[src/rtl/voice_allocator.sv]
// rtl/voice_allocator.sv - round-robin note-to-voice allocator with valid/ready intake
// Optional VOICE_STEAL_EN: when no voice is free, re-grant the oldest sounding voice.
module voice_allocator #(
  parameter int NUM_VOICES = 3,
  parameter int NOTE_W     = 6,
  parameter int DUR_W      = 6
) (
  input  logic                  clk_i,
  input  logic                  reset_i,
  input  logic                  play_i,
  input  logic                  flush_i,
  input  logic                  note_valid_i,
  input  logic [NOTE_W-1:0]     note_in_i,
  input  logic [DUR_W-1:0]      dur_in_i,
  output logic                  note_ready_o,
  input  logic [NUM_VOICES-1:0] voice_done_i,
  output logic [NUM_VOICES-1:0] load_voice_o,
  output logic [NOTE_W-1:0]     voice_note_o,
  output logic [DUR_W-1:0]      voice_dur_o,
  output logic [NUM_VOICES-1:0] active_o
);
  localparam int PTR_W = (NUM_VOICES > 1) ? $clog2(NUM_VOICES) : 1;

  logic [NUM_VOICES-1:0] active_q, active_d;
  logic [PTR_W-1:0]      rr_ptr_q, rr_ptr_d;
  logic [NUM_VOICES-1:0] load_voice_q, load_voice_d;
  logic [NOTE_W-1:0]     voice_note_q, voice_note_d;
  logic [DUR_W-1:0]      voice_dur_q, voice_dur_d;

  logic [NUM_VOICES-1:0] free;
  logic                  any_free;
  logic                  accept;
  logic                  rr_found;
  logic [PTR_W-1:0]      rr_target;
  logic [PTR_W-1:0]      target;
  logic [PTR_W:0]        probe;

  assign free     = ~active_q;
  assign any_free = |free;

  // Scan upward from rr_ptr, wrapping at NUM_VOICES-1, for the first free voice.
  always_comb begin
    rr_found  = 1'b0;
    rr_target = '0;
    probe     = '0;
    for (int i = 0; i < NUM_VOICES; i++) begin
      probe = {1'b0, rr_ptr_q} + (PTR_W+1)'(i);
      if (probe >= (PTR_W+1)'(NUM_VOICES)) begin
        probe = probe - (PTR_W+1)'(NUM_VOICES);
      end
      if (!rr_found && free[probe[PTR_W-1:0]]) begin
        rr_found  = 1'b1;
        rr_target = probe[PTR_W-1:0];
      end
    end
  end

`ifdef VOICE_STEAL_EN
  logic [DUR_W-1:0] age_q [NUM_VOICES];
  logic [DUR_W-1:0] age_d [NUM_VOICES];
  logic [DUR_W-1:0] oldest_age;
  logic [PTR_W-1:0] oldest;

  // Strict compare keeps the lowest index on ties.
  always_comb begin
    oldest     = '0;
    oldest_age = age_q[0];
    for (int i = 1; i < NUM_VOICES; i++) begin
      if (age_q[i] > oldest_age) begin
        oldest     = PTR_W'(i);
        oldest_age = age_q[i];
      end
    end
  end

  assign note_ready_o = play_i & ~flush_i & ~reset_i;
  assign target       = any_free ? rr_target : oldest;

  always_comb begin
    for (int i = 0; i < NUM_VOICES; i++) begin
      age_d[i] = age_q[i];
      if (play_i && active_q[i] && (age_q[i] != '1)) begin
        age_d[i] = age_q[i] + 1'b1;
      end
      if (accept && (target == PTR_W'(i))) begin
        age_d[i] = '0;
      end
      if (flush_i) begin
        age_d[i] = '0;
      end
    end
  end

  always_ff @(posedge clk_i) begin
    if (reset_i) begin
      for (int i = 0; i < NUM_VOICES; i++) begin
        age_q[i] <= '0;
      end
    end else begin
      for (int i = 0; i < NUM_VOICES; i++) begin
        age_q[i] <= age_d[i];
      end
    end
  end
`else
  assign note_ready_o = play_i & ~flush_i & ~reset_i & any_free;
  assign target       = rr_target;
`endif

  assign accept = note_valid_i & note_ready_o;

  // A steal forces the target bit back on, so a same-cycle done on it is ignored.
  always_comb begin
    active_d     = active_q & ~voice_done_i;
    rr_ptr_d     = rr_ptr_q;
    load_voice_d = '0;
    voice_note_d = voice_note_q;
    voice_dur_d  = voice_dur_q;
    if (accept) begin
      active_d[target]     = 1'b1;
      load_voice_d[target] = 1'b1;
      voice_note_d         = note_in_i;
      voice_dur_d          = dur_in_i;
      if (any_free) begin
        rr_ptr_d = (target == PTR_W'(NUM_VOICES-1)) ? '0 : target + 1'b1;
      end
    end
    if (flush_i) begin
      active_d     = '0;
      rr_ptr_d     = '0;
      load_voice_d = '0;
    end
  end

  always_ff @(posedge clk_i) begin
    if (reset_i) begin
      active_q     <= '0;
      rr_ptr_q     <= '0;
      load_voice_q <= '0;
      voice_note_q <= '0;
      voice_dur_q  <= '0;
    end else begin
      active_q     <= active_d;
      rr_ptr_q     <= rr_ptr_d;
      load_voice_q <= load_voice_d;
      voice_note_q <= voice_note_d;
      voice_dur_q  <= voice_dur_d;
    end
  end

  assign load_voice_o = load_voice_q;
  assign voice_note_o = voice_note_q;
  assign voice_dur_o  = voice_dur_q;
  assign active_o     = active_q;

endmodule

[config.mk]
export PLATFORM = asap7
export DESIGN_NAME = voice_allocator
export DESIGN_NICKNAME = d
export VERILOG_FILES = /design/src/rtl/voice_allocator.sv
export SDC_FILE = /design/constraint.sdc
export NUM_CORES = 1
export LEC_CHECK = 0
export BUFFER_PORTS_ARGS = -buffer_cell BUFx2_ASAP7_75t_R
export CORE_MARGIN = 1.5
export CORE_UTILIZATION = 52
export CORNER = TC
export DETAILED_ROUTE_END_ITERATION = 10
export PLACE_DENSITY = 0.84
export SYNTH_ARGS = -nofsm -noshare
export SYNTH_HDL_FRONTEND = slang
export SYNTH_SLANG_ARGS = --single-unit
[constraint.sdc]
# times in ps, capacitances in fF
create_clock -name clk_i -period 505 [get_ports clk_i]
set_input_delay 50.5 -clock clk_i [delete_from_list [all_inputs] [get_ports clk_i]]
set_output_delay 50.5 -clock clk_i [all_outputs]
set_load 1 [all_outputs]
[asap7_excerpts/config.mk]
# Some lines of asap7/config.mk
# A value set with ?= is a default, which the design's own settings replace.
export DONT_USE_CELLS          = *x1p*_ASAP7* *xp*_ASAP7*
export DONT_USE_CELLS          += SDF* ICG*
export PLACE_DENSITY ?= 0.60
export MIN_ROUTING_LAYER       ?= M2
export MIN_CLK_ROUTING_LAYER   ?= M4
export MAX_ROUTING_LAYER       ?= M7
[asap7_excerpts/tech.lef]
# Some lines of asap7/lef/asap7_tech_1x_201209.lef
LAYER M2
  TYPE ROUTING ;
  DIRECTION HORIZONTAL ;
  WIDTH 0.018 ;
  PITCH 0.045 0.036 ;
END M2
LAYER M3
  TYPE ROUTING ;
  DIRECTION VERTICAL ;
  PITCH 0.036 ;
  WIDTH 0.018 ;
END M3
LAYER M4
  TYPE ROUTING ;
  DIRECTION HORIZONTAL ;
  PITCH 0.048 ;
  WIDTH 0.024 ;
END M4
LAYER M5
  TYPE ROUTING ;
  DIRECTION VERTICAL ;
  PITCH 0.048 ;
  WIDTH 0.024 ;
END M5
LAYER M6
  TYPE ROUTING ;
  DIRECTION HORIZONTAL ;
  PITCH 0.064 ;
  WIDTH 0.032 ;
END M6
LAYER M7
  TYPE ROUTING ;
  DIRECTION VERTICAL ;
  PITCH 0.064 ;
  WIDTH 0.032 ;
  TYPE ROUTING ;
  DIRECTION VERTICAL ;
END M7
# Some lines of asap7/lef/asap7sc7p5t_28_R_1x_220121a.lef
SITE asap7sc7p5t
  CLASS CORE ;
  SIZE 0.054 BY 0.270 ;
END asap7sc7p5t
[asap7_excerpts/setRC.tcl]
# Some lines of asap7/setRC.tcl
# Resistance in kohm and capacitance in fF, per um of wire. Final timing uses extracted values instead.
set_layer_rc -layer M2 -resistance 4.62311E-02 -capacitance 1.84542E-01
set_layer_rc -layer M3 -resistance 3.63251E-02 -capacitance 1.53955E-01
set_layer_rc -layer M4 -resistance 2.03083E-02 -capacitance 1.89434E-01
set_layer_rc -layer M5 -resistance 1.93005E-02 -capacitance 1.71593E-01
set_layer_rc -layer M6 -resistance 1.18619E-02 -capacitance 1.76146E-01
set_layer_rc -layer M7 -resistance 1.25311E-02 -capacitance 1.47030E-01
set_wire_rc -signal -resistance 3.23151E-02 -capacitance 1.73323E-01
set_wire_rc -clock -resistance 5.13971E-02 -capacitance 1.44549E-01
[asap7_excerpts/cells.lib]
/* An excerpt, not the whole library; the values are those that the flow read. It holds, for a
   selection of cell families, the type with the most instances after synthesis of the first run. It
   also covers part of the worst setup path after layout of the first run. Delay tables are given
   for some arcs of that path. Units and nominal conditions, the same in each file, are given once.
   Other cells, attributes and tables are omitted. */
/* asap7/lib/NLDM/asap7sc7p5t_INVBUF_RVT_TT_nldm_220122.lib.gz */
library (asap7sc7p5t_INVBUF_RVT_TT_nldm_211120) {
  delay_model : table_lookup;
  capacitive_load_unit (1,ff);
  leakage_power_unit : "1pW";
  time_unit : "1ps";
  voltage_unit : "1V";
  nom_temperature : 25;
  nom_voltage : 0.7;
  operating_conditions (PVT_0P7V_25C) {
    process : 1;
    temperature : 25;
    voltage : 0.7;
  }
  lu_table_template (delay_template_7x7_x1) {
    variable_1 : input_net_transition;
    variable_2 : total_output_net_capacitance;
  }
  cell (BUFx2_ASAP7_75t_R) {
    area : 0.0729;
    pin (Y) {
      direction : output;
      function : "A";
      timing () {
        related_pin : "A";
        timing_sense : positive_unate;
        timing_type : combinational;
        cell_fall (delay_template_7x7_x1) {
          index_1 ("5, 10, 20, 40, 80, 160, 320");
          index_2 ("1.44, 2.88, 5.76, 11.52, 23.04, 46.08, 92.16");
          values ( \
            "18.469, 21.5177, 26.7805, 36.4587, 55.2937, 92.8053, 167.651", \
            "20.1543, 23.2247, 28.4881, 38.1668, 57.0363, 94.5265, 169.396", \
            "23.8343, 26.8191, 32.0155, 41.7962, 60.6564, 98.2173, 173.081", \
            "30.2713, 33.4216, 38.7057, 48.4234, 67.1997, 104.667, 179.54", \
            "39.1506, 42.5447, 48.1008, 57.9234, 76.8625, 114.324, 189.127", \
            "51.4428, 55.2048, 61.1634, 71.2342, 90.1515, 127.804, 202.553", \
            "67.8243, 72.1925, 78.8022, 89.4095, 108.375, 145.638, 220.33" \
          );
        }
      }
    }
    pin (A) {
      direction : input;
      capacitance : 0.534279;
    }
  }
  cell (INVx1_ASAP7_75t_R) {
    area : 0.04374;
    leakage_power () {
      value : 51.1588;
    }
    pin (Y) {
      direction : output;
      function : "!A";
    }
    pin (A) {
      direction : input;
      capacitance : 0.619928;
    }
  }
}
/* asap7/lib/NLDM/asap7sc7p5t_OA_RVT_TT_nldm_211120.lib.gz */
library (asap7sc7p5t_OA_RVT_TT_nldm_211120) {
  cell (OA211x2_ASAP7_75t_R) {
    area : 0.11664;
    leakage_power () {
      value : 158.446;
    }
    pin (Y) {
      direction : output;
      function : "(A1 * B * C) + (A2 * B * C)";
    }
    pin (A1) {
      direction : input;
      capacitance : 0.488092;
    }
    pin (A2) {
      direction : input;
      capacitance : 0.516908;
    }
    pin (B) {
      direction : input;
      capacitance : 0.393812;
    }
    pin (C) {
      direction : input;
      capacitance : 0.404454;
    }
  }
}
/* asap7/lib/NLDM/asap7sc7p5t_SEQ_RVT_TT_nldm_220123.lib */
library (asap7sc7p5t_SEQ_RVT_TT_nldm_220123) {
  lu_table_template (delay_template_7x7) {
    variable_1 : input_net_transition;
    variable_2 : total_output_net_capacitance;
  }
  cell (DFFHQNx1_ASAP7_75t_R) {
    area : 0.2916;
    leakage_power () {
      value : 229.737;
    }
    pin (QN) {
      direction : output;
      function : "IQN";
      timing () {
        related_pin : "CLK";
        timing_sense : non_unate;
        timing_type : rising_edge;
        cell_fall (delay_template_7x7) {
          index_1 ("5, 10, 20, 40, 80, 160, 320");
          index_2 ("0.72, 1.44, 2.88, 5.76, 11.52, 23.04, 46.08");
          values ( \
            "45.3965, 50.6291, 58.9449, 71.3712, 92.0028, 130.155, 205.035", \
            "47.1353, 52.3665, 60.6831, 73.1098, 93.7363, 131.906, 206.78", \
            "50.4067, 55.6394, 63.9543, 76.3841, 97.0178, 135.181, 210.049", \
            "56.0443, 61.2689, 69.5821, 82.014, 102.663, 140.816, 215.688", \
            "63.7522, 69.0054, 77.3232, 89.7627, 110.403, 148.556, 223.446", \
            "74.2208, 79.4393, 87.7537, 100.194, 120.85, 159.017, 233.905", \
            "88.24, 93.4425, 101.744, 114.199, 134.848, 173.039, 247.907" \
          );
        }
      }
    }
    pin (CLK) {
      direction : input;
      capacitance : 0.474736;
    }
    pin (D) {
      direction : input;
      capacitance : 0.558822;
    }
    ff (IQN,IQNN) {
      clocked_on : "CLK";
      next_state : "!D";
    }
  }
}
/* asap7/lib/NLDM/asap7sc7p5t_SIMPLE_RVT_TT_nldm_211120.lib.gz */
library (asap7sc7p5t_SIMPLE_RVT_TT_nldm_211120) {
  lu_table_template (delay_template_7x7_x1) {
    variable_1 : input_net_transition;
    variable_2 : total_output_net_capacitance;
  }
  cell (OR3x1_ASAP7_75t_R) {
    area : 0.08748;
    pin (Y) {
      direction : output;
      function : "(A) + (B) + (C)";
      timing () {
        related_pin : "B";
        timing_sense : positive_unate;
        timing_type : combinational;
        cell_fall (delay_template_7x7_x1) {
          index_1 ("5, 10, 20, 40, 80, 160, 320");
          index_2 ("0.72, 1.44, 2.88, 5.76, 11.52, 23.04, 46.08");
          values ( \
            "27.4302, 31.0292, 36.947, 47.2419, 66.3424, 103.807, 178.462", \
            "28.5706, 32.1562, 38.094, 48.3869, 67.5059, 104.964, 179.622", \
            "30.9661, 34.5532, 40.4876, 50.7821, 69.9154, 107.366, 182.025", \
            "35.4464, 39.0772, 45.0603, 55.3883, 74.5117, 111.955, 186.613", \
            "42.1911, 46.0072, 52.2006, 62.8343, 82.1971, 119.682, 194.327", \
            "52.2049, 56.285, 62.7755, 73.5906, 93.0974, 131.046, 205.641", \
            "67.7803, 72.1708, 79.2073, 90.3937, 110.074, 147.822, 223.104" \
          );
        }
      }
    }
    pin (A) {
      direction : input;
      capacitance : 0.591509;
    }
    pin (B) {
      direction : input;
      capacitance : 0.553062;
    }
    pin (C) {
      direction : input;
      capacitance : 0.553348;
    }
  }
}
After elaboration in Yosys (flattened, before gate mapping)
Cells that the tools add are included.

Add/sub/neg operators: 6. $lt $le $gt $ge: 8. Equality and inequality tests: 1. Muxes and demuxes: 18. Bitwise logic cells: 11. Reductions and logical operators: 9.

Operators by type and width (count): $mux 2 (7); $lt 2x3->1 const B (4); $bmux 1 s2 (3); $ge 3x2->1 const B (2); $mux 1 (6); $not 3->3 (2); $reduce_or 3->1 (2); $sub 2x2->2 const B (3); $and 1x1->1 (4); $add 2x1->3 const B (1); $add 2x2->3 const B (1); $and 3x3->3 (1); $logic_and 1x1->1 (3); $mux 3 (1); $not 1->1 (3); $or 3x3->3 (1); $add 2x1->2 const B (1); $demux 1 s2 (1); $eq 2x2->1 const B (1); $ge 2x1->1 const B (1); $ge 2x2->1 const B (1); $logic_not 1->1 (2); $reduce_and 2->1 (1); $reduce_or 2->1 (1).

Bits in registers: 20. Bits of input ports: 20. Output and inout bits: 19. Logic and storage cells: 58.

Depth between registers and ports, before layout
Gate-level depths: netlist of the first run.

Depth after elaboration: 17. Gate-level depth with buffers: 5. Depth with buffers taken out: 4.

Least setup slack after synthesis of the first run
No wires, ideal clock.

Path kind: register to register. From: reg active_q[0], in the netlist active_o[0]. To: reg voice_dur_q[1], in the netlist voice_dur_o[1]. Library setup time: 20.1 ps. Data arrival time: 203.7 ps. Required time: 484.9 ps. Slack: 281.2 ps. Stages on the path, launching flop included: 6. Buffers on the path: 1. Period minus slack after synthesis: 223.8 ps. Cells stage by stage: DFFHQNx1 -> OR3x1 -> NAND3x1 -> BUFx6f -> OR2x2 -> OA211x2.

Word-level cells in the longest chain between the ends: 4.

RTL lines: start: declaration (line 24) `logic [NUM_VOICES-1:0] active_q, active_d;`; start signal: assignment (line 143) `active_q <= active_d;`; $not 3->3 (line 38) `assign free = ~active_q;`; $reduce_or 3->1 (line 39) `assign any_free = |free;`; $and 1x1->1 (line 106) `assign note_ready_o = play_i & ~flush_i & ~reset_i & any_free;`; $and 1x1->1 (line 110) `assign accept = note_valid_i & note_ready_o;`; end signal: assignment (line 147) `voice_dur_q <= voice_dur_d;`; end: declaration (line 28) `logic [DUR_W-1:0] voice_dur_q, voice_dur_d;`.

Every way passes these cells. A chain may end at the register's enable or synchronous reset.

Worst setup path in the final report of the first run
From: reg active_q[0], in the netlist active_o[0]. To: out note_ready_o.

Word-level cells in the longest chain between the ends: 3.

RTL lines: $not 3->3 (line 38); $reduce_or 3->1 (line 39); $and 1x1->1 (line 106); end: declaration (line 15) `output logic note_ready_o,`.

Every way passes these cells.

Use of the excerpt's cells after synthesis of the first run
Cells by type: DFFHQNx1 (count 20, area 5.832 µm²); INVx1 (count 19, area 0.831 µm²); OA211x2 (count 13, area 1.516 µm²); BUFx2 (count 2, area 0.146 µm²); OR3x1 (count 1, area 0.087 µm²); types not in the excerpt (16) (count 41, area 4.155 µm²); total (count 96, area 12.568 µm²).

Cell delays on the worst setup path of the routed design of the first run
With extracted wires. A load is pins plus wire; the timer also models wire resistance, so a delay can differ from the table's value at that load.

Path kind: register to output. Launch clock arrival: 45.8 ps.

Arc by arc: DFFHQNx1 (pins CLK -> QN, transitions rise -> fall, wire delay to the input 0.0 ps, input transition 34.6 ps, fanout 6, load 4.82 fF, cell delay 76.2 ps, arrival at the output 122.0 ps); OR3x1 (pins B -> Y, transitions fall -> fall, wire delay to the input 0.5 ps, input transition 50.0 ps, fanout 3, load 2.78 fF, cell delay 46.3 ps, arrival at the output 168.7 ps); AND3x1 (pins B -> Y, transitions fall -> fall, wire delay to the input 0.3 ps, input transition 26.9 ps, fanout 1, load 0.70 fF, cell delay 21.4 ps, arrival at the output 190.5 ps); BUFx2 (pins A -> Y, transitions fall -> fall, wire delay to the input 0.1 ps, input transition 8.6 ps, fanout 1, load 1.16 fF, cell delay 19.1 ps, arrival at the output 209.6 ps).

Data arrival time: 209.7 ps. Required time: 454.5 ps. Slack: 244.8 ps.

==> metrics.json, run 1 <==
{
  "synth.cell_area_um2": 12.6,
  "fraction_of_final_layout_cells_sized_beyond_drive_strength_1_pct": 60.4,
  "fraction_of_post_synthesis_cell_area_in_the_top_cell_type_by_area_pct": 46.4,
  "postRouteWirelength_um": 250,
  "timing.final.max_slew_violations": 0,
  "maxCapViolations": 0,
  "startpoint_type": "register",
  "mean_post_synth_cell_area_um2": 0.131,
  "fin_crit_sh_pct": 51.5,
  "floorplan.die.height_um": 7.92,
  "depth_of_the_cts_h_tree": 1,
  "cts_resized": 0,
  "crit_chain": "OR3x1 > AND3x1 > BUFx2",
  "dieWidth_um": 7.92,
  "outcome": "completed",
  "pd_cells_mw_per_mm2": 5010,
  "final_period_minus_worst_setup_slack_ps": 260,
  "proportion_of_synthesized_chip_area_in_sequential_cells_pct": 46.4,
  "gr-total-overflow": 0,
  "critical_path_arrival_ps": 210,
  "yosysWarningCount": 1,
  "synthToLayoutAreaGrowth_pct": 29.6,
  "worst_path_required_ps": 455,
  "drt_iter0_markers": 23,
  "drt-m2-wl_um": 95,
  "placement.io_buffers": 38,
  "worstPathMaxFanout": 6,
  "place.detailed.hpwl_um": 210,
  "synth_top_cells_by_count": "DFFHQNx1, INVx1, OA211x2",
  "route.top_layer_used": "M5",
  "num_rows": 17,
  "routability_cong": 0.514,
  "setup_tns_ps": 0,
  "cp_top_family": "flip-flops",
  "syn_inst": 96,
  "mappedNetlistNets": 116,
  "critical_path.slowest_cell": "DFFHQNx1",
  "rsz_0062_raised_after_global_routing": "no",
  "cts.hold.buffers_added": 0,
  "clk_root_buffer_cell": "BUFx2",
  "cts.sink_count": 20,
  "layout.filler_cells": 125,
  "synth.most_common_cell": "DFFHQNx1",
  "num_antenna_cells": 0,
  "max_clock_freq_mhz": 3840,
  "cts.path.max_buffers": 2,
  "grt_pass1_vias": 952,
  "timing.hold.worst.class": "in -> reg",
  "drc": 0,
  "synthDistinctLibCells": 21,
  "critical-path-max-stage-delay_ps": 76,
  "drt-wirelength-per-cell_um": 1.49,
  "floorplan.die_area_um2": 62.7,
  "grt_usage_pct": 5.10,
  "maximum_number_of_pins_on_one_net_before_global_route_repair": 16,
  "wl_m3_um": 103,
  "ys_top_cells_by_area": "DFFHQNx1, OA211x2, INVx1, OR2x2, OA21x2",
  "cts_tree": "built",
  "clkTransAtPathRegs_ps": 35,
  "vias_per_cell": 5.63,
  "synth_top_flop_cell": "DFFHQNx1",
  "power_leakage_nw": 16.3,
  "setup_bufs_post_cts": 0,
  "critPathKind": "reg -> out",
  "synth-seq-cells": 20,
  "max-slew-margin-rel_pct": 70.6,
  "global_route_wire_length_before_repair_um": 404,
  "antenna_left": 0,
  "end_kind": "output pin",
  "initial_core_utilization_pct": 56.3,
  "clkLatencyLatePin_ps": 46,
  "cp_num_buf_inv": 1,
  "drt_pre_antenna_iters": 2,
  "nets": 155,
  "numPlacedInstances": 164,
  "fin_worst_skew_ps": 3.96,
  "vias": 945,
  "setup_viol_count_final": 0,
  "max-vdd-ir-drop_v": 0.00237,
  "async_reset_ff_share_pct": 0,
  "cts-buffers-inserted": 3,
  "floorplan.core_area_um2": 22.3,
  "transition_time_of_the_tightest_slew_check_pin_ps": 94.2,
  "m4_wire_len_um": 29,
  "layout.cells.non_filler": 168,
  "hold_viol": 0,
  "ioPinCount": 39,
  "cell_type_with_the_highest_aggregate_area_in_the_netlist": "DFFHQNx1"
}
-- registers in the layout (all words and copies together), names as in the netlist --
name	flops
active_o	3
voice_note_o	6
rr_ptr_q	2
voice_dur_o	6
load_voice_o	3
-- metal layers --
metal,vias up,global-route usage (%)
M4,20,3.07
M6,0,0
M3,57,9.42
M2,480,10.5
M5,0,2.15
M7,-,0
M1,388,-
-- tightest hold or removal path: cells and delay by family --
| family | cells | cell delay [ps] |
|---|---|---|
| buf+inv | 1 | 14 |
| simple gates | 1 | 7 |
| compound gates | 1 | 18 |
-- layout by cell type (no fill, tap or decap), types with 2 or more instances in the layout --
cell type and count:
AND2x2 4, AND3x1 4, AO21x1 2, AO32x1 2
BUFx2 41, DFFHQNx1 20, INVx1 19, INVx2 2
NOR2x1 3, OA211x2 13, OA21x2 5, OR2x2 8
OR2x4 4
-- metrics by stage --
| stage | area (um^2) | setup WS (ps) | hold slack [ps] | utilization, % | power (mW) |
|---|---|---|---|---|---|
| 2_1_floorplan | 12.6 | 281 | 62.7 | - | 0.0556 |
| 3_3_place_gp | 16.0 | 254 | 71.8 | 71.5 | 0.0598 |
| 3_5_place_dp | 16.0 | 248 | 74.4 | 71.5 | 0.0599 |
| 4_1_cts | 16.3 | 246 | 24.5 | 73.0 | 0.0818 |
| 5_1_grt | 16.3 | 238 | 23.2 | 73.0 | 0.0834 |
| 6_report | 16.3 | 245 | 24.4 | 73.0 | 0.0816 |
-- where the power goes --
group	internal [mW]	leakage [nW]	switching [mW]
Sequential	0.0481	4.41	0.000479
Combinational	0.00527	11.6	0.00386
Clock	0.00976	0.341	0.0142
Total	0.0631	16.3	0.0185
-- cells by family (layout without fill, tap and decap cells) --
| group | count (synthesis) | after routing | synth area share, % |
|---|---|---|---|
| simple gates | 27 | 27 | 20.9 |
| compound gates | 24 | 24 | 22.2 |
| buf+inv | 25 | 63 | 10.6 |
| flops | 20 | 20 | 46.4 |
-- area by class of cell --
class / count / area (um^2) / area share, %
clock buffer: 4 / 0.335 / 2.06
inverter: 21 / 0.948 / 5.82
multi-input combinational: 51 / 5.41 / 33.2
sequential: 20 / 5.83 / 35.8
tap: 34 / 0.991 / 6.09
timing repair buffer: 38 / 2.77 / 17.0
-- worst paths after layout --
kind                                       from         endpoint  slack (ps)  depth (start not counted)
worst min register to register      active_o[2]  load_voice_o[2]          75                          1
worst max-delay path                active_o[0]     note_ready_o         245                          3
worst max register to register      active_o[0]   voice_dur_o[0]         247                          4
worst min-delay path            voice_done_i[2]      active_o[2]          24                          3
No activity file was read; power rests on OpenSTA's default activity.
==> inputs of run 2 (changes only) <==
--- a/config.mk
+++ b/config.mk
@@ -5,12 +5,13 @@
 export SDC_FILE = /design/constraint.sdc
 export NUM_CORES = 1
 export LEC_CHECK = 0
+export ABC_AREA = 1
 export BUFFER_PORTS_ARGS = -buffer_cell BUFx2_ASAP7_75t_R
 export CORE_MARGIN = 1.5
-export CORE_UTILIZATION = 52
+export CORE_UTILIZATION = 45
 export CORNER = TC
 export DETAILED_ROUTE_END_ITERATION = 10
-export PLACE_DENSITY = 0.84
+export PLACE_DENSITY = 0.76
 export SYNTH_ARGS = -nofsm -noshare
 export SYNTH_HDL_FRONTEND = slang
 export SYNTH_SLANG_ARGS = --single-unit
==> constraint.sdc (replaced) <==
# times in ps, capacitances in fF
create_clock -name clk_i -period 220 [get_ports clk_i]
set_input_delay 22 -clock clk_i [delete_from_list [all_inputs] [get_ports clk_i]]
set_output_delay 22 -clock clk_i [all_outputs]
set_load 1 [all_outputs]
==> run 2 against run 1 <==
  * The run now ends with setup timing unresolved
  * Die area grew 19%
  * Sequential share of layout area shrank 8.0 points
  * Synthesized area grew 14%
  * Synthesized cell count grew 20%
  * Cell count grew 31%
  * Clock power grew 110%
  * Critical path depth grew 6
==> metrics.json, run 2 <==
{
  "postRouteWirelength": {"value": 289, "unit": "um", "change": "+16%"},
  "mappedNetlistNets": {"value": 135, "change": "+16%"},
  "worstPathMaxFanout": {"value": 6, "change": "unchanged"},
  "maxCapViolations": {"value": 0, "change": "unchanged"},
  "grt_usage": {"value": 4.80, "unit": "%", "change": "-0.30 points"},
  "synth_top_cells_by_count": "OA21x2, DFFHQNx1, INVx1",
  "drt_pre_antenna_iters": {"value": 2, "change": "unchanged"},
  "vias_per_cell": {"value": 5.20, "change": "-7.6%"},
  "num_antenna_cells": {"value": 0, "change": "unchanged"},
  "yosysWarningCount": {"value": 1, "change": "unchanged"},
  "initial_core_utilization": {"value": 47.3, "unit": "%", "change": "-9.1 points"},
  "cts.path.max_buffers": {"value": 2, "change": "unchanged"},
  "numPlacedInstances": {"value": 206, "change": "+26%"},
  "synth_top_flop_cell": "DFFHQNx1",
  "syn_inst": {"value": 115, "change": "+20%"},
  "critPathKind": "reg -> reg",
  "cts.sink_count": {"value": 20, "change": "unchanged"},
  "clkPwrFrac": {"value": 26.7, "unit": "%", "change": "-2.6 points"},
  "clkTransAtPathRegs": {"value": 36, "unit": "ps", "change": "about the same"},
  "fraction_of_post_synthesis_cell_area_in_the_top_cell_type_by_area": {"value": 40.7, "unit": "%", "change": "-5.7 points"},
  "max_clock_freq_mhz": 3990,
  "layout.filler_cells": {"value": 164, "change": "+31%"},
  "portion_of_total_power_attributed_to_sequential_cells": {"value": 58.0, "unit": "%", "change": "-1.5 points"},
  "power.switching_fraction": {"value": 25.1, "unit": "%", "change": "+2.4 points"},
  "critical-path-max-stage-delay": {"value": 80, "unit": "ps", "change": "+4 ps"},
  "outcome": "finished, violations left",
  "synthDistinctLibCells": {"value": 23, "change": "+9.5%"},
  "synth-seq-cells": {"value": 20, "change": "unchanged"},
  "seqCellArea": {"value": 5.85, "unit": "um^2", "change": "+0.25%"},
  "antenna_left": {"value": 0, "change": "unchanged"},
  "drt-m2-wl": {"value": 114, "unit": "um", "change": "+20%"},
  "routability_cong": {"value": 0.520, "change": "+1.2%"},
  "fin_crit_sh_pct": 114,
  "power_leakage": {"value": 23.2, "unit": "nW", "change": "+42%"},
  "final_cell_area": {"value": 21.0, "unit": "um^2", "change": "+29%"},
  "place.detailed.hpwl": {"value": 245, "unit": "um", "change": "+17%"},
  "timing.final.max_slew_violations": {"value": 0, "change": "unchanged"},
  "synth.cell_area": {"value": 14.3, "unit": "um^2", "change": "+14%"},
  "floorplan.core_area": {"value": 30.3, "unit": "um^2", "change": "+36%"},
  "clkLatencyLatePin": {"value": 48, "unit": "ps", "change": "+2 ps"},
  "commonest_non_fill_non_tap_cells_in_the_layout": "BUFx2, OA21x2, INVx1",
  "drc": {"value": 0, "change": "unchanged"},
  "fraction_of_final_layout_cells_sized_beyond_drive_strength_1": {"value": 61.7, "unit": "%", "change": "+1.2 points"},
  "floorplan.die_area": {"value": 74.7, "unit": "um^2", "change": "+19%"},
  "depth_of_the_cts_h_tree": {"value": 1, "change": "unchanged"},
  "synthToLayoutAreaGrowth_pct": 46.8,
  "wl_m3": {"value": 134, "unit": "um", "change": "+30%"},
  "dieWidth": {"value": 8.64, "unit": "um", "change": "+9.2%"},
  "async_reset_ff_share": {"value": 0, "unit": "%", "change": "unchanged"},
  "violations": "setup timing",
  "final_period_minus_worst_setup_slack_ps": 250,
  "end_kind": "register",
  "maximum_number_of_pins_on_one_net_before_global_route_repair": {"value": 13, "change": "-3"},
  "drt-wirelength-per-cell": {"value": 1.31, "unit": "um", "change": "-12%"},
  "cp_top_family": "simple AND/OR/NAND/NOR gates",
  "ioPinCount": {"value": 39, "change": "unchanged"},
  "critical-path-top-cell-by-count": "NOR2x1",
  "global_route_wire_length_before_repair": {"value": 483, "unit": "um", "change": "+20%"},
  "num_rows": {"value": 20, "change": "+3"},
  "worst_path_required": {"value": 254, "unit": "ps", "change": "-201 ps"},
  "combPwrFrac": {"value": 15.3, "unit": "%", "change": "+4.1 points"},
  "layout.cells.non_filler": {"value": 220, "change": "+31%"},
  "pint": {"value": 0.143, "unit": "mW", "change": "+130%"},
  "max-vdd-ir-drop": {"value": 0.00531, "unit": "V", "change": "+120%"},
  "transition_time_of_the_tightest_slew_check_pin": {"value": 78.2, "unit": "ps", "change": "-16.0 ps"},
  "crit_chain": "INVx5 > NAND2x2 > NOR2x1 > OAI21x1 > AND3x1 > NOR2x1 > INVx1 > NAND2x1 > AOI21x1",
  "max-slew-margin-rel": {"value": 75.6, "unit": "%", "change": "+5.0 points"},
  "pd_cells": {"value": 9110, "unit": "mW/mm^2", "change": "+82%"},
  "power_switching": {"value": 0.0481, "unit": "mW", "change": "+160%"},
  "clk_root_buffer_cell": "BUFx2",
  "mean_post_synth_cell_area": {"value": 0.125, "unit": "um^2", "change": "-4.8%"},
  "floorplan.die.height": {"value": 8.64, "unit": "um", "change": "+9.2%"},
  "cts_tree": "built",
  "proportion_of_synthesized_chip_area_in_sequential_cells": {"value": 40.7, "unit": "%", "change": "-5.7 points"},
  "placement.io_buffers": {"value": 38, "change": "unchanged"},
  "cp_num_buf_inv": {"value": 2, "change": "+1"},
  "multiInputGateArea": {"value": 7.07, "unit": "um^2", "change": "+31%"},
  "synth.most_common_cell": "OA21x2",
  "drt_iter0_markers": {"value": 11, "change": "-52%"},
  "timing.hold.worst.class": "in -> reg",
  "ys_top_cells_by_area": "DFFHQNx1, OA21x2, INVx1, NAND2x1, AOI21x1",
  "postLayoutCoreUtil": {"value": 69.4, "unit": "%", "change": "-3.6 points"},
  "critical_path.slowest_cell": "DFFHQNx2",
  "startpoint_type": "register",
  "hold_viol": {"value": 0, "change": "unchanged"},
  "vias": {"value": 1143, "change": "+21%"},
  "postLayoutSetupSlackWorst": {"value": -30.3, "unit": "ps", "change": "-275 ps"},
  "fin_worst_skew": {"value": 4.66, "unit": "ps", "change": "+0.700 ps"},
  "cell_type_with_the_highest_aggregate_area_in_the_netlist": "DFFHQNx1",
  "nets": {"value": 201, "change": "+30%"},
  "placement_cell_area": {"value": 19.6, "unit": "um^2", "change": "+23%"},
  "cts-buffers-inserted": {"value": 3, "change": "unchanged"},
  "worst_hold_slack": {"value": 3.14, "unit": "ps", "change": "-21.3 ps"},
  "m4_wire_len": {"value": 24, "unit": "um", "change": "-17%"},
  "rsz_0062_raised_after_global_routing": "yes",
  "gr-total-overflow": {"value": 0, "change": "unchanged"},
  "setup_viol_count_final": {"value": 21, "change": "+21"},
  "final_common_cell": "BUFx2",
  "critical_path_arrival": {"value": 284, "unit": "ps", "change": "+74 ps"},
  "grt_pass1_vias": {"value": 1126, "change": "+18%"}
}
[run 2: layout make-up]
class,instances,share of cell area [%]
Multi-Input combinational cell,65,33.6
Sequential cell,20,27.8
Timing Repair Buffer,64,25.1
Inverter,27,6.58
Tap cell,40,5.54
Clock buffer,3,1.04
Clock inverter,1,0.347
[run 2: power groups by stage]
stage	Combinational [mW]	Clock [mW]	Sequential [mW]
floorplan	0.0156	0	0.116
global placement	0.0262	0	0.116
detailed placement	0.0263	0	0.116
CTS	0.0284	0.0513	0.111
global route	0.0305	0.0562	0.111
finish	0.0292	0.0512	0.111
[run 2: per-layer routing]
layer  part of all wire, %  vias to the layer above  GRT usage [%]
M1                       -                      490              -
M2                      39                      568           9.92
M3                      46                       61           9.38
M4                     8.3                       24           2.52
M5                     5.5                        0           1.64
M6                       0                        0              0
M7                       0                        -              0
[run 2: final timing paths]
kind,start,to,slack (ps),depth (start not counted)
max,rr_ptr_q[0],rr_ptr_q[1],-30,9
min,reset_i,active_o[2],3,3
max reg2reg,rr_ptr_q[0],rr_ptr_q[1],-30,9
min reg2reg,voice_note_o[5],voice_note_o[5],66,2
[run 2: worst register-to-register path, stage delays in order, from the launching register on]
cell,delay [ps]
DFFHQNx2,80
INVx5,20
NAND2x2,17
NOR2x1,13
OAI21x1,17
AND3x1,29
NOR2x1,15
INVx1,14
NAND2x1,17
AOI21x1,15
[run 2: per-stage QoR]
| stage | setup WS [ps] | total power, mW | TNS [ps] |
|---|---|---|---|
| 4_1_cts | -29.4 | 0.191 | -292 |
| 5_1_grt | -39.9 | 0.198 | -513 |
| 6_report | -30.3 | 0.192 | -394 |
| 2_1_floorplan | -21.6 | 0.132 | -240 |
| 3_5_place_dp | -30.9 | 0.142 | -292 |
| 3_3_place_gp | -28.5 | 0.142 | -283 |
[run 2: cells by family after synthesis]
kind of cell / after synthesis / share of synthesized area, %
AO/OA/AOI/OAI: 33 / 24.3
AND/OR/NAND/NOR: 30 / 22.0
flip-flops: 20 / 40.7
buffers and inverters: 31 / 12.1
adder cells (fa/ha/maj): 1 / 0.916
[run 2: what timing repair did]
item                       4_1_cts  5_1_grt
hold buffers                     4        0
pin swaps                        4        6
hold endpoints to repair         3        0
resized for setup                4        1
setup buffers                    3        2
setup endpoints to repair       21       21
cloned                           1        0
==> inputs of run 3 (changes only) <==
--- a/config.mk
+++ b/config.mk
@@ -12,6 +12,7 @@
 export CORNER = TC
 export DETAILED_ROUTE_END_ITERATION = 10
 export PLACE_DENSITY = 0.76
+export SETUP_SLACK_MARGIN = 40.0
 export SYNTH_ARGS = -nofsm -noshare
 export SYNTH_HDL_FRONTEND = slang
 export SYNTH_SLANG_ARGS = --single-unit
==> run 3 against run 2 <==
  * The run still ends with setup timing unresolved
  * Clock skew is 2.8 ps lower
  * First-iteration DRC count down 45%
  * Final area rose by 0.83%
  * Die area unchanged
  * Register-to-register slack got worse by 2 ps
  * Critical path depth down 1
  * Utilization rose by 0.58 points
  * Critical path type unchanged
  * Critical endpoint is now active_o[1]
  * Largest cell class unchanged
  * Largest power group unchanged
==> metrics.json, run 3 (synthesized netlist as in run 2, its figures left out) <==
{
  "outcome": "finished, violations left",
  "violations": "setup timing",
  "num_rows": {"value": 20, "change": "unchanged"},
  "cts-buffers-inserted": {"value": 3, "change": "unchanged"},
  "place.detailed.hpwl": {"value": 246, "unit": "um", "change": "+0.53%"},
  "ioPinCount": {"value": 39, "change": "unchanged"},
  "postLayoutCoreUtil": {"value": 70.0, "unit": "%", "change": "+0.58 points"},
  "end_kind": "register",
  "final_period_minus_worst_setup_slack": {"value": 252, "unit": "ps", "change": "+1.54 ps"},
  "dieWidth": {"value": 8.64, "unit": "um", "change": "unchanged"},
  "maxCapViolations": {"value": 0, "change": "unchanged"},
  "numPlacedInstances": {"value": 203, "change": "-1.5%"},
  "grt_usage": {"value": 5.08, "unit": "%", "change": "+0.28 points"},
  "power_leakage": {"value": 23.8, "unit": "nW", "change": "+2.7%"},
  "worstPathMaxFanout": {"value": 5, "change": "-1"},
  "initial_core_utilization": {"value": 47.3, "unit": "%", "change": "unchanged"},
  "m4_wire_len": {"value": 30, "unit": "um", "change": "+25%"},
  "worst_path_required": {"value": 255, "unit": "ps", "change": "about the same"},
  "timing.final.max_slew_violations": {"value": 0, "change": "unchanged"},
  "wl_m3": {"value": 147, "unit": "um", "change": "+9.7%"},
  "routability_cong": {"value": 0.517, "change": "-0.54%"},
  "drt-m2-wl": {"value": 133, "unit": "um", "change": "+17%"},
  "clk_root_buffer_cell": "BUFx2",
  "grt_pass1_vias": {"value": 1127, "change": "+0.089%"},
  "worst_hold_slack": {"value": 0.881, "unit": "ps", "change": "-2.25 ps"},
  "gr-total-overflow": {"value": 0, "change": "unchanged"},
  "drt_iter0_markers": {"value": 6, "change": "-5"},
  "layout.cells.non_filler": {"value": 220, "change": "unchanged"},
  "total_power": {"value": 0.191, "unit": "mW", "change": "-0.14%"},
  "floorplan.core_area": {"value": 30.3, "unit": "um^2", "change": "unchanged"},
  "setup_tns": {"value": -322, "unit": "ps", "change": "+72.5 ps"},
  "drt-wirelength-per-cell": {"value": 1.47, "unit": "um", "change": "+12%"},
  "cts.sink_count": {"value": 20, "change": "unchanged"},
  "fin_crit_sh": {"value": 114, "unit": "%", "change": "+0.70 points"},
  "fin_worst_skew": {"value": 1.91, "unit": "ps", "change": "-2.75 ps"},
  "vias_per_cell": {"value": 5.35, "change": "+3.0%"},
  "global_route_wire_length_before_repair": {"value": 507, "unit": "um", "change": "+5.0%"},
  "max-slew-margin-rel": {"value": 74.5, "unit": "%", "change": "-1.0 points"},
  "min_delay_path_depth": {"value": 3, "change": "unchanged"},
  "floorplan.die.height": {"value": 8.64, "unit": "um", "change": "unchanged"},
  "hold_viol": {"value": 0, "change": "unchanged"},
  "maximum_number_of_pins_on_one_net_before_global_route_repair": {"value": 13, "change": "unchanged"},
  "transition_time_of_the_tightest_slew_check_pin": {"value": 81.5, "unit": "ps", "change": "+3.31 ps"},
  "critPathKind": "reg -> reg",
  "cts_tree": "built",
  "clkTransAtPathRegs": {"value": 32, "unit": "ps", "change": "-3 ps"},
  "critical_path_arrival": {"value": 287, "unit": "ps", "change": "+2 ps"},
  "max-vdd-ir-drop": {"value": 0.00485, "unit": "V", "change": "-8.7%"},
  "postRouteWirelength": {"value": 324, "unit": "um", "change": "+12%"},
  "pd_cells": {"value": 9020, "unit": "mW/mm^2", "change": "-0.97%"},
  "placement_cell_area": {"value": 19.3, "unit": "um^2", "change": "-1.3%"},
  "layout.filler_cells": {"value": 149, "change": "-9.1%"},
  "antenna_left": {"value": 0, "change": "unchanged"},
  "nets": {"value": 201, "change": "unchanged"},
  "final_cell_area": {"value": 21.2, "unit": "um^2", "change": "+0.83%"},
  "drt_pre_antenna_iters": {"value": 2, "change": "unchanged"},
  "timing.hold.worst.class": "in -> reg",
  "final_common_cell": "BUFx2",
  "place_worst_setup_slack": {"value": -27.7, "unit": "ps", "change": "+3.24 ps"},
  "rsz_0062_raised_after_global_routing": "yes",
  "setup_viol_count_final": {"value": 21, "change": "unchanged"},
  "r2r.worst_path.cells": {"value": 8, "change": "-1"},
  "drc": {"value": 0, "change": "unchanged"},
  "route.top_layer_used": "M5",
  "max_clock_freq": {"value": 3970, "unit": "MHz", "change": "-0.61%"},
  "startpoint_type": "register",
  "fraction_of_final_layout_cells_sized_beyond_drive_strength_1": {"value": 62.8, "unit": "%", "change": "+1.1 points"},
  "cts.path.max_buffers": {"value": 2, "change": "unchanged"},
  "depth_of_the_cts_h_tree": {"value": 1, "change": "unchanged"},
  "placement.io_buffers": {"value": 38, "change": "unchanged"},
  "clkLatencyLatePin": {"value": 45, "unit": "ps", "change": "-2 ps"},
  "synthToLayoutAreaGrowth_pct": 48.0,
  "commonest_non_fill_non_tap_cells_in_the_layout": "BUFx2, OA21x2, INVx1, BUFx3, DFFHQNx1",
  "vias": {"value": 1177, "change": "+3.0%"},
  "floorplan.die_area": {"value": 74.7, "unit": "um^2", "change": "unchanged"},
  "postLayoutSetupSlackWorst": {"value": -31.9, "unit": "ps", "change": "-1.54 ps"},
  "num_antenna_cells": {"value": 0, "change": "unchanged"}
}
==> run 3: timing repair <==
item / CTS / global route
endpoints found under the hold margin: 2 / 1
hold buffers: 2 / 1
endpoints found under the setup margin: 24 / 24
setup buffers: 3 / 6
gates resized for setup: 5 / 4
pin swaps: 11 / 7
gates cloned: 1 / 0
==> run 3: path summary, 6_finish.rpt <==
kind                         from              end  slack, ps
hold / removal            flush_i      active_o[2]        0.9
hold reg to reg   voice_note_o[3]  voice_note_o[3]         66
setup / recovery      rr_ptr_q[0]      active_o[1]        -32
setup reg to reg      rr_ptr_q[0]      active_o[1]        -32
==> run 3: metal layers <==
| metal | vias up | track usage, % |
|---|---|---|
| M7 | - | 0 |
| M6 | 0 | 0 |
| M5 | 0 | 1.96 |
| M4 | 25 | 2.42 |
| M3 | 70 | 9.54 |
| M2 | 593 | 11.0 |
| M1 | 489 | - |
==> run 3: area by class of cell <==
| cell class | count | area (um^2) | area share, % |
|---|---|---|---|
| well taps | 40 | 1.17 | 5.50 |
| inverters | 27 | 1.36 | 6.39 |
| repair buffers | 64 | 5.39 | 25.4 |
| multi-input cells | 65 | 7.16 | 33.7 |
| clock buffers | 4 | 0.292 | 1.37 |
| flip-flops and latches | 20 | 5.85 | 27.6 |
==> run 3: critical path, stage by stage, from the launching register on <==
cell,delay [ps]
DFFHQNx2,78
INVx5,19
BUFx3,23
OR5x1,46
OAI21x1,12
NOR2x1,17
INVx1,13
NAND2x1,17
AOI21x1,14
==> run 3: where the power goes <==
group	switching, mW	total [mW]	internal, mW
Clock	0.0325	0.0511	0.0186
Sequential	0.000941	0.111	0.110
Combinational	0.0124	0.0291	0.0166
